## src/rtl/uart_rx_ctrl.sv

```systemverilog
// UART receiver frame sequencer: start detection, oversampling/bit counters,
// one-cycle check/shift strobes and the per-frame Data_Valid / Rx_Err verdict.
module uart_rx_ctrl #(
  parameter int DATA_WIDTH = 8,
  parameter int PRESC_W    = 6
) (
  input  logic               CLK,
  input  logic               RST,
  input  logic               RX_IN,
  input  logic [PRESC_W-1:0] Prescale,
  input  logic               PAR_EN,
  input  logic               Start_Err,
  input  logic               Par_Err,
  input  logic               Stop_Err,
  output logic [PRESC_W-1:0] Edge_Cnt,
  output logic [3:0]         Bit_Cnt,
  output logic               Samp_EN,
  output logic               Deser_EN,
  output logic               Start_CHK_EN,
  output logic               Par_CHK_EN,
  output logic               Stop_CHK_EN,
  output logic               Data_Valid,
  output logic               Rx_Err
);

  typedef enum logic [2:0] {IDLE, START, DATA, PARITY, STOP} state_t;

  localparam logic [3:0]         LAST_DATA_BIT = 4'(DATA_WIDTH);
  localparam logic [PRESC_W-1:0] P8            = PRESC_W'(8);
  localparam logic [PRESC_W-1:0] P16           = PRESC_W'(16);
  localparam logic [PRESC_W-1:0] P32           = PRESC_W'(32);

  state_t             state_q, state_d;
  logic [PRESC_W-1:0] presc_q, presc_d;
  logic [PRESC_W-1:0] edge_d, mid_d, last_q;
  logic [3:0]         bit_d;
  logic               par_en_q, par_en_d;
  logic               err_q, err_d;
  logic               done_q, done_d;
  logic               start_pend_q, par_pend_q, stop_pend_q;
  logic               wrap;
  logic               samp_d, deser_d, start_chk_d, par_chk_d, stop_chk_d;
  logic               dv_d, rx_err_d;

  assign last_q = presc_q - PRESC_W'(1);
  assign wrap   = (Edge_Cnt == last_q);

  always_comb begin
    state_d  = state_q;
    edge_d   = Edge_Cnt;
    bit_d    = Bit_Cnt;
    presc_d  = presc_q;
    par_en_d = par_en_q;
    done_d   = 1'b0;
    // Check results arrive one cycle after their strobe; fold them into the
    // latch then, since the checkers need not hold them until the bit ends.
    err_d    = err_q | (start_pend_q & Start_Err) | (par_pend_q & Par_Err)
             | (stop_pend_q & Stop_Err);

    if (state_q != IDLE) begin
      edge_d = wrap ? '0 : Edge_Cnt + PRESC_W'(1);
      if (wrap) bit_d = Bit_Cnt + 4'd1;
    end

    case (state_q)
      IDLE: begin
        if (!RX_IN) begin
          state_d  = START;
          edge_d   = '0;
          bit_d    = '0;
          presc_d  = (Prescale == P8 || Prescale == P16 || Prescale == P32) ? Prescale : P8;
          par_en_d = PAR_EN;
          err_d    = 1'b0;
        end
      end
      START: begin
        if (wrap) begin
          if (err_d) begin
            state_d = IDLE;
            done_d  = 1'b1;
          end else begin
            state_d = DATA;
          end
        end
      end
      DATA: begin
        if (wrap && Bit_Cnt == LAST_DATA_BIT) state_d = par_en_q ? PARITY : STOP;
      end
      PARITY: begin
        if (wrap) state_d = STOP;
      end
      STOP: begin
        if (wrap) begin
          state_d = IDLE;
          done_d  = 1'b1;
        end
      end
      default: state_d = IDLE;
    endcase

    if (state_d == IDLE) bit_d = '0;

    // Strobes are computed from next-state values so they line up with the
    // registered Edge_Cnt they refer to.
    mid_d       = (presc_d >> 1) + PRESC_W'(2);
    samp_d      = (state_d != IDLE);
    deser_d     = (state_d == DATA)   && (edge_d == mid_d);
    start_chk_d = (state_d == START)  && (edge_d == mid_d);
    par_chk_d   = (state_d == PARITY) && (edge_d == mid_d);
    stop_chk_d  = (state_d == STOP)   && (edge_d == mid_d);
    dv_d        = (state_q == IDLE) && done_q && !err_q;
    rx_err_d    = (state_q == IDLE) && done_q && err_q;
  end

  always_ff @(posedge CLK or negedge RST) begin
    if (!RST) begin
      state_q      <= IDLE;
      presc_q      <= P8;
      par_en_q     <= 1'b0;
      err_q        <= 1'b0;
      done_q       <= 1'b0;
      start_pend_q <= 1'b0;
      par_pend_q   <= 1'b0;
      stop_pend_q  <= 1'b0;
      Edge_Cnt     <= '0;
      Bit_Cnt      <= '0;
      Samp_EN      <= 1'b0;
      Deser_EN     <= 1'b0;
      Start_CHK_EN <= 1'b0;
      Par_CHK_EN   <= 1'b0;
      Stop_CHK_EN  <= 1'b0;
      Data_Valid   <= 1'b0;
      Rx_Err       <= 1'b0;
    end else begin
      state_q      <= state_d;
      presc_q      <= presc_d;
      par_en_q     <= par_en_d;
      err_q        <= err_d;
      done_q       <= done_d;
      start_pend_q <= Start_CHK_EN;
      par_pend_q   <= Par_CHK_EN;
      stop_pend_q  <= Stop_CHK_EN;
      Edge_Cnt     <= edge_d;
      Bit_Cnt      <= bit_d;
      Samp_EN      <= samp_d;
      Deser_EN     <= deser_d;
      Start_CHK_EN <= start_chk_d;
      Par_CHK_EN   <= par_chk_d;
      Stop_CHK_EN  <= stop_chk_d;
      Data_Valid   <= dv_d;
      Rx_Err       <= rx_err_d;
    end
  end

endmodule

```

## config.mk

```make
export PLATFORM = ihp-sg13g2
export DESIGN_NAME = uart_rx_ctrl
export DESIGN_NICKNAME = d
export VERILOG_FILES = /design/src/rtl/uart_rx_ctrl.sv
export SDC_FILE = /design/constraint.sdc
export NUM_CORES = 1
export LEC_CHECK = 0
export ABC_AREA = 1
export BUFFER_PORTS_ARGS = -buffer_cell sg13g2_buf_2
export CAP_MARGIN = 20
export CORE_UTILIZATION = 58
export CTS_BUF_LIST = sg13g2_buf_4 sg13g2_buf_8
export CTS_CLUSTER_DIAMETER = 120
export DETAILED_ROUTE_END_ITERATION = 8
export PLACE_DENSITY = 0.84
export SYNTH_ARGS = -nofsm -noshare
export SYNTH_HDL_FRONTEND = slang
export SYNTH_SLANG_ARGS = --single-unit
```

## constraint.sdc

```tcl
create_clock -name CLK -period 1.9 [get_ports CLK]
set_input_delay 0.19 -clock CLK [delete_from_list [all_inputs] [get_ports CLK]]
set_output_delay 0.19 -clock CLK [all_outputs]
set_load 0.01 [all_outputs]
```

==> run_results.csv, run 1 <==
group,metric,value,unit
timing,setup_ws,173,ps
global_route,grt.total_usage,6.57,%
critical_path,start_kind,"flip-flop",
timing,tightest_slew,269,ps
timing,max_freq,579,MHz
placed_design,portBuffers,29,
critical_path,crit_type,"flip-flop to flip-flop",
critical_path,crit_chain,"nor3_2 -> inv_4 -> buf_1 -> nand2b_1 -> nand2b_1 -> nand2_1 -> a21oi_2 -> nand2_1 -> nand2_1 -> nand2_1 -> nor2_1 -> nor2_1 -> nor2_2 -> nand3_1 -> nor2b_1",
yosys,ys_types,23,
critical_path,ff2ff_setup_slack,170,ps
timing,fin_crit,1730,ps
die,die_h,108,um
die,start_util,63.0,%
detailed_routing,remaining_drc_errors,0,
timing,rsz0062_at_grt,"no",
placed_design,pre_cts_slack,170,ps
yosys,synth_area_per_cell,14.5,sq um
clocking,cts_tree,"built",
power_and_ir_drop,ir_worst_vdd,5.72,mV
layout,post-route-util,72.3,%
clocking,htree_levels,3,
critical_path,end_kind,"flip-flop",
timing,relSlewSlack,89.3,%
clocking,clkLatencyLatePin,210,ps
global_route,use_metal3,10.1,%
clocking,cts_setup_buffers,0,
die,coreArea,4930,sq um
global_route,grt-busiest-layer,"Metal2",
timing,hold_viol,0,
global_route,grt_pass1_wl,8.65,mm
outcome,outcome,"completed",
layout,drive_gt1_share,24.9,%
yosys,synth-warning-count,1,
critical_path,worstReg2RegEnd,"Par_CHK_EN",
critical_path,cpPeakStageDelay,230,ps
yosys,ys_seq_area_share,48.9,%
placed_design,dpl.cell_count,251,
timing,hold-worst-slack,176,ps
global_route,grt_pass1_vias,1471,
layout,stdcell_count,261,
global_route,grt-ovfl-total,0,
clocking,numCtsBuffers,9,
min_path,min_path_type,"primary input to flip-flop",
critical_path,worstPathArrival,1810,ps
clocking,clock_path_buffers,2,
timing,slew_viol_final,0,
detailed_routing,vias_per_cell,5.48,
die,die_area,11700,sq um
critical_path,timing.rr.start,"state_q[2]",
critical_path,startpoint,"state_q[2]",
die,n_tap_cell,0,
global_route,antenna_found_initial,0,
timing,clock_skew,5.59,ps
critical_path,reg2regPathDepth,15,
timing,setup_violations,0,
yosys,syn_inst,215,
power_and_ir_drop,leakagePower,104,nW
timing,drv_fanout,0,
detailed_routing,avgRoutedWirePerCell,19.5,um
layout,synthToLayoutAreaGrowth,14.7,%
yosys,netlist_area,3110,sq um
yosys,synth_fp_nets,228,
layout,fill_cells,248,
global_route,gr-usage-metal4,0,%
detailed_routing,first_pass_iters,5,
die,rows,18,
clocking,cts_root_buf,"buf_4",
clocking,clk_pin_slew,40,ps
timing,period_share,90.9,%
global_route,grt_util_metal2,17.1,%
critical_path,cp_max_fo,7,
detailed_routing,vias,1431,
job,cap_violations,0,
detailed_routing,ant_nets,0,
placed_design,place_congestion,0.508,
layout,fin_area,3560,sq um
die,die_x,108,um
power_and_ir_drop,finalPower,2.35,mW
placed_design,dpl-instance-area,3420,sq um
min_path,hold_start,"PAR_EN",
global_route,grt_max_degree,9,
placed_design,dpl.hpwl,4.07,mm
layout,nets,275,
detailed_routing,drtIter0Drc,69,
timing,tns,0,ps
critical_path,worstSetupEndpoint,"Par_CHK_EN",
critical_path,slowest_stage,"dfrbpq_1",
layout,antennaDiodeCount,0,
detailed_routing,routed_wl,5.10,mm
critical_path,cpMostUsedCell,"nand2_1",
yosys,ys_ff_latch,31,
clocking,cts_sinks,31,
critical_path,worstPathRequired,1990,ps
die,ios,30,
power_and_ir_drop,powerDensity,660,nW/um^2
[metal layers]
metal	share of wire, %	wire length, um
Metal5	0	0
Metal4	2.2	114
Metal3	45	2310
Metal2	53	2680
[logic make-up (layout without fill, tap and decap cells)]
logic type	Yosys count	count (layout)	share of synthesized area [%]
flops	31	31	48.9
mux	1	1	0.642
compound gates	17	17	5.08
simple gates	131	131	37.1
xor+xnor	6	6	2.80
buf+inv	29	75	5.55
[worst min-delay path by stage]
stage	end	slack (ps)	depth (start not counted)
5_1_grt	par_en_q	150	2
3_3_place_gp	stop_pend_q	190	0
3_5_place_dp	start_pend_q	200	0
6_report	par_en_q	180	2
4_1_cts	par_en_q	170	2
2_1_floorplan	par_pend_q	220	0
[worst max-delay path: cells and delay by family (launching register included)]
family	cells	cell delay (ps)
AND/OR/NAND/NOR	12	1060
flip-flops	1	230
AO/OA/AOI/OAI	1	110
buffers and inverters	2	180
[layout by cell type (no fill, tap or decap)]
| cell | count |
|---|---|
| nand2_1 | 42 |
| dfrbpq_1 | 31 |
| buf_2 | 29 |
| inv_1 | 26 |
| nor2_1 | 22 |
| nand3_1 | 17 |
| nor3_1 | 11 |
| nor2b_1 | 10 |
| buf_4 | 9 |
| a21oi_1 | 7 |
| o21ai_1 | 7 |
| buf_1 | 7 |
| nor2_2 | 6 |
| xnor2_1 | 5 |
| nand2_2 | 5 |
| nand2b_1 | 5 |
| nand2b_2 | 4 |
| nor2b_2 | 4 |
| nor3_2 | 2 |
| inv_4 | 2 |
| inv_2 | 2 |
| a22oi_1 | 2 |
| and3_1 | 2 |
| nor4_1 | 1 |
| a21oi_2 | 1 |
| xor2_1 | 1 |
| mux2_2 | 1 |
[power by group]
part	switching (mW)	total [mW]	internal [mW]
Clock	0.150	0.325	0.174
Combinational	0.487	0.840	0.354
Sequential	0.0858	1.19	1.10
[synth_stat cells]
cell      count  area (sq um)
nand2_1      42           305
dfrbpq_1     31          1520
inv_1        25           136
nor2_1       22           160
nand3_1      17           154
nor3_1       11          99.8
nor2b_1      10          90.7
a21oi_1       8          72.6
o21ai_1       7          63.5
nor2_2        6          65.3
nand2_2       5          54.4
nand2b_1      5          45.4
xnor2_1       5          72.6
nand2b_2      4          58.1
nor2b_2       4          50.8
a22oi_1       2          21.7
and3_1        2          25.4
inv_2         2          14.5
inv_4         2          21.8
nor3_2        2          32.7
mux2_2        1          20.0
nor4_1        1          10.9
xor2_1        1          14.5
[flip-flops by register name, summed over array words and instances, names as in the netlist, 3 cells and up]
| name | flops |
|---|---|
| Edge_Cnt | 6 |
| presc_q | 5 |
| Bit_Cnt | 4 |
| state_q | 3 |
[timing repair]
action / 4_1_cts / 5_1_grt
resized for setup: 0 / 1
hold buffers: 0 / 0
endpoints found under the setup margin: 0 / 2
[area by class of cell]
cell class	instances	area, sq um	share of cell area [%]
Inverter	29	172	4.84
Sequential cell	31	1520	42.6
Timing Repair Buffer	36	314	8.81
Clock inverter	1	5.44	0.153
Multi-Input combinational cell	155	1420	39.9
Clock buffer	9	131	3.67
No activity file was read; power rests on OpenSTA's default activity.
==> run 2: changes to the inputs <==
BUFFER_PORTS_ARGS = -buffer_cell sg13g2_buf_4   (was -buffer_cell sg13g2_buf_2)
CTS_CLUSTER_SIZE = 8   (was not set)
==> run 2 against run 1 <==
Compared with the run above:
- final area increased by 5.1%
- sequential power barely moved
- fmax rose by 2.1%
- first-iteration DRC count increased by 120%
- core utilization is 3.7 points higher
- via count grew 4.4%
- sequential cell count did not move
==> run_results.csv, run 2 (same netlist as run 1, synthesis figures left out) <==
group,metric,value,unit
outcome,outcome,"completed",
critical_path,path_delay_family,"simple AND/OR/NAND/NOR gates",
die,die_x,108,um
global_route,grt_pass1_wl,8.70,mm
timing,setup_violations,0,
die,n_tap_cell,0,
critical_path,cp_max_fo,7,
power_and_ir_drop,powerDensity,651,nW/um^2
timing,clock_skew,6.11,ps
job,cap_violations,0,
global_route,grt_pass1_vias,1475,
layout,fin_area,3740,sq um
critical_path,worstReg2RegEnd,"Start_CHK_EN",
power_and_ir_drop,p_int,1.69,mW
critical_path,crit_type,"flip-flop to flip-flop",
power_and_ir_drop,leakagePower,101,nW
timing,max_freq,591,MHz
critical_path,slowest_stage,"dfrbpq_1",
placed_design,place_congestion,0.505,
placed_design,portBuffers,29,
min_path,min_path_type,"primary input to asynchronous set/reset pin",
layout,nets,277,
critical_path,start_kind,"flip-flop",
layout,top_regs,"Edge_Cnt (6), presc_q (5), Bit_Cnt (4)",
die,die_h,108,um
timing,hold_viol,0,
critical_path,crit_chain,"nor3_2 -> inv_4 -> buf_2 -> nand2b_1 -> nand2b_1 -> nand2_1 -> a21oi_2 -> nand2_1 -> nand2_1 -> nand2_1 -> nor2_1 -> nor2_1 -> nor2_2 -> nand3_1 -> nor2b_1",
layout,stdcell_count,263,
placed_design,dpl-instance-area,3580,sq um
critical_path,cpPeakStageDelay,220,ps
layout,largest_reg_flops,6,
critical_path,reg2regPathDepth,15,
power_and_ir_drop,ir_worst_vdd,4.21,mV
critical_path,cpMostUsedCell,"nand2_1",
clocking,cts_tree,"built",
timing,tightest_slew,230,ps
detailed_routing,first_pass_iters,4,
detailed_routing,remaining_drc_errors,0,
layout,regMostFlops,"Edge_Cnt",
critical_path,ff2ff_setup_slack,210,ps
clocking,clock_path_buffers,2,
critical_path,cp_num_buf_inv,2,
die,ios,30,
detailed_routing,wirelength_metal2,2.83,mm
power_and_ir_drop,seqPwrFrac,49.3,%
clocking,numCtsBuffers,9,
detailed_routing,drtIter0Drc,154,
timing,relSlewSlack,90.8,%
critical_path,worstPathRequired,1980,ps
detailed_routing,routed_wl,5.34,mm
die,coreArea,4930,sq um
timing,slew_viol_final,0,
clocking,cts_sinks,31,
placed_design,dpl.hpwl,4.22,mm
layout,antennaDiodeCount,0,
detailed_routing,wl_metal4,183,um
timing,fin_crit,1690,ps
power_and_ir_drop,p_sw_share,30.9,%
critical_path,end_kind,"flip-flop",
power_and_ir_drop,combPwrFrac,37.6,%
timing,period_share,89.1,%
detailed_routing,avgRoutedWirePerCell,20.3,um
clocking,clk_pin_slew,40,ps
clocking,htree_levels,3,
die,rows,18,
detailed_routing,wl_metal3,2.33,mm
layout,drive_gt1_share,25.5,%
layout,synthToLayoutAreaGrowth,20.5,%
timing,hold-worst-slack,169,ps
global_route,antenna_found_initial,0,
die,start_util,63.0,%
detailed_routing,vias_per_cell,5.68,
timing,drv_fanout,0,
timing,rsz0062_at_grt,"no",
die,die_area,11700,sq um
power_and_ir_drop,power.switching,752,uW
detailed_routing,vias,1494,
placed_design,dpl.cell_count,251,
critical_path,timing.rr.start,"state_q[0]",
clocking,cts_root_buf,"buf_4",
global_route,grt_max_degree,9,
detailed_routing,ant_nets,0,
timing,tns,0,ps
global_route,grt-ovfl-total,0,
power_and_ir_drop,finalPower,2.44,mW
global_route,grt.total_usage,6.67,%
power_and_ir_drop,power.share.clock,13.1,%
clocking,clkLatencyLatePin,220,ps
critical_path,worstPathArrival,1770,ps
layout,fill_cells,209,
layout,final_cell_mix,"42 x nand2_1, 39 x buf_4, 31 x dfrbpq_1, 26 x inv_1, 22 x nor2_1",
layout,final_common_cell,"nand2_1",
critical_path,startpoint,"state_q[0]",
[run 2: worst reg2reg max path, stage delays in order, from the launching register on]
cell      delay, ps
dfrbpq_1        220
nor3_2          160
inv_4            50
buf_2           110
nand2b_1         80
nand2b_1         90
nand2_1          90
a21oi_2         100
nand2_1         110
nand2_1          50
nand2_1          50
nor2_1           60
nor2_1           50
nor2_2           80
nand3_1         150
nor2b_1         110
[run 2: area by class of cell]
type	instances	area (sq um)	share of cell area (%)
Timing Repair Buffer	38	495	13.2
Multi-Input combinational cell	155	1420	38.0
Clock buffer	9	131	3.49
Clock inverter	1	5.44	0.145
Sequential cell	31	1520	40.6
Inverter	29	172	4.60
[run 2: worst max path at each step]
stage,endpoint,slack [ps],cells after the start
final,Start_CHK_EN,210,15
after CTS,Start_CHK_EN,160,15
after detailed placement,Par_CHK_EN,250,15
after floorplan,Par_CHK_EN,540,11
after global placement,Par_CHK_EN,290,15
after global routing,Start_CHK_EN,20,15
[run 2: routing by layer]
metal	up-vias	share of wire, %	track usage (%)
Metal4	0	3.4	0
Metal2	647	53	17.6
Metal5	-	0	0
Metal3	43	44	10.1
Metal1	804	-	-
[run 2: through the flow]
stage	worst slack (ps)	util (%)
2_1_floorplan	544	-
3_3_place_gp	292	72.6
3_5_place_dp	252	72.6
4_1_cts	156	75.3
5_1_grt	17.1	75.9
6_report	208	75.9
[run 2: power by group through the flow]
stage | Clock (mW) | Sequential (mW) | Combinational [mW]
floorplan | 0 | 1.19 | 0.608
global placement | 0 | 1.20 | 0.870
detailed placement | 0 | 1.21 | 0.892
CTS | 0.323 | 1.20 | 0.903
global route | 0.347 | 1.21 | 1.02
finish | 0.319 | 1.20 | 0.916
[run 2: repair_timing]
action | 4_1_cts | 5_1_grt
endpoints found under the setup margin | 0 | 2
setup buffers | 0 | 2
hold buffers | 0 | 0
resized for setup | 0 | 2
==> run 3: changes to the inputs <==
CAP_MARGIN = not set   (was 20)
CORE_ASPECT_RATIO = 1.5   (was not set)
CORE_UTILIZATION = 52   (was 58)
CTS_BUF_LIST = sg13g2_buf_8   (was sg13g2_buf_4 sg13g2_buf_8)
PLACE_DENSITY = 0.8   (was 0.84)
clock period = 1.35 ns   (was 1.9 ns; I/O delays follow)
==> run 3 against run 2 <==
Compared with the run above:
- the flow now finishes with violations (negative setup slack)
- largest cell class is now multi-input combinational cells
- critical path depth shrank 2
- clock power grew 130%
- combinational power grew 100%
- sequential cell count is the same
- core utilization grew 2.5 points
- final area grew 19%
- sequential power grew 38%
- worst hold slack lost 9.0 ps
==> run_results.csv, run 3 (same netlist as run 1, synthesis figures left out) <==
group,metric,value,unit
power_and_ir_drop,ir_worst_vdd,11.6,mV
layout,regMostFlops,"Edge_Cnt",
critical_path,worstPathArrival,1710,ps
global_route,grt.total_usage,8.19,%
die,die_h,130,um
timing,fin_crit,1660,ps
layout,final_common_cell,"buf_1",
layout,largest_reg_flops,6,
detailed_routing,first_pass_iters,4,
critical_path,cp_max_fo,4,
detailed_routing,wl_metal3,2.43,mm
timing,drv_fanout,0,
timing,setup_ws,-314,ps
detailed_routing,ant_nets,0,
layout,fin_area,4440,sq um
critical_path,end_kind,"flip-flop",
detailed_routing,wirelength_metal2,3.86,mm
timing,hold_viol,0,
clocking,numCtsBuffers,9,
timing,max_freq,601,MHz
critical_path,worstPathRequired,1400,ps
placed_design,dpl-instance-area,3860,sq um
layout,antennaDiodeCount,0,
timing,hold-worst-slack,160,ps
clocking,clkLatencyLatePin,160,ps
layout,synthToLayoutAreaGrowth,42.8,%
global_route,grt_max_degree,9,
placed_design,place_congestion,0.501,
die,coreArea,5660,sq um
power_and_ir_drop,leakagePower,115,nW
die,die_area,12700,sq um
global_route,grt_pass1_vias,1740,
clocking,clock_path_buffers,2,
detailed_routing,drtIter0Drc,151,
detailed_routing,vias_per_cell,5.65,
global_route,grt_pass1_wl,11.1,mm
die,n_tap_cell,0,
power_and_ir_drop,powerDensity,952,nW/um^2
critical_path,crit_type,"flip-flop to flip-flop",
die,die_x,98.1,um
clocking,cts_tree,"built",
detailed_routing,vias,1824,
clocking,htree_levels,3,
layout,top_regs,"Edge_Cnt (6), presc_q (5), Bit_Cnt (4)",
global_route,grt-ovfl-total,0,
timing,tightest_slew,285,ps
critical_path,start_kind,"flip-flop",
die,start_util,54.9,%
power_and_ir_drop,finalPower,4.23,mW
placed_design,dpl.hpwl,4.54,mm
die,ios,30,
min_path,min_path_type,"primary input to asynchronous set/reset pin",
outcome,violations,"negative setup slack",
placed_design,pre_cts_slack,-194,ps
timing,slew_viol_final,0,
timing,setup_violations,12,
die,rows,24,
timing,period_share,123,%
timing,clock_skew,2.03,ps
global_route,use_metal3,10.3,%
global_route,antenna_found_initial,0,
detailed_routing,avgRoutedWirePerCell,22.4,um
layout,drive_gt1_share,34.7,%
layout,nets,337,
detailed_routing,remaining_drc_errors,0,
clocking,cts_sinks,31,
timing,relSlewSlack,88.6,%
global_route,gr-usage-metal4,0.592,%
clocking,cts_root_buf,"buf_8",
timing,rsz0062_at_grt,"yes",
detailed_routing,routed_wl,7.25,mm
outcome,outcome,"finished with violations",
global_route,grt-busiest-layer,"Metal2",
layout,final_cell_mix,"58 x buf_1, 29 x nand2_1, 29 x buf_4, 27 x dfrbpq_1, 23 x inv_1",
layout,fill_cells,227,
clocking,clk_pin_slew,20,ps
detailed_routing,wl_metal4,916,um
placed_design,portBuffers,29,
job,cap_violations,0,
global_route,grt_util_metal2,23.3,%
run 3: path summary, 6_finish.rpt:
path,start,to,slack [ps],cells after the start
worst max-delay path,Edge_Cnt[5],Bit_Cnt[2],-310,13
min in group CLK,PAR_EN,par_en_q,180,2
worst min register to register,Par_CHK_EN,par_pend_q,210,0
max in group asynchronous,RST,Start_CHK_EN,760,3
worst min-delay path,RST,Edge_Cnt[2],160,1
worst max register to register,Edge_Cnt[5],Bit_Cnt[2],-310,13
run 3: report_power, final:
part           internal [mW]  switching (mW)
logic                  0.818            1.02
clock network          0.489           0.244
registers               1.56          0.0910
run 3: critical path, stage by stage (launching register included):
cell and delay [ps]:
dfrbpq_2 180, xnor2_1 240, a21oi_2 130, nor2_2 100
nor2_2 60, nand2_2 50, buf_1 130, buf_1 130
nand2_1 60, o21ai_1 80, nand2_2 100, nor3_2 120
buf_2 110, nor3_1 40
run 3: routing by layer:
metal	part of all wire [%]	vias to the layer above
Metal3	34	104
Metal1	-	930
Metal2	53	785
Metal4	13	5
Metal5	0.65	-
run 3: final cells by class:
class                   instances  area [sq um]  share of cell area (%)
clock buffers                   9           212                    4.78
multi-input cells             155          1550                    34.9
repair buffers                 98           971                    21.9
flip-flops and latches         31          1530                    34.4
clock inverters                 1          5.44                   0.123
inverters                      29           178                    4.00
run 3: through the flow:
step	setup TNS, ps	util [%]	cells
5_1_grt	-3990	78.4	323
2_1_floorplan	0	-	215
4_1_cts	-697	77.1	319
3_5_place_dp	-1430	68.2	287
6_report	-3060	78.4	323
3_3_place_gp	-1210	68.2	287
run 3: what timing repair did:
| item | in CTS | in global routing |
|---|---|---|
| endpoints found under the setup margin | 9 | 12 |
| cloned | 0 | 0 |
| setup buffers | 23 | 5 |
| hold buffers | 0 | 0 |
| pin swaps | 19 | 19 |
| gates resized for setup | 32 | 13 |
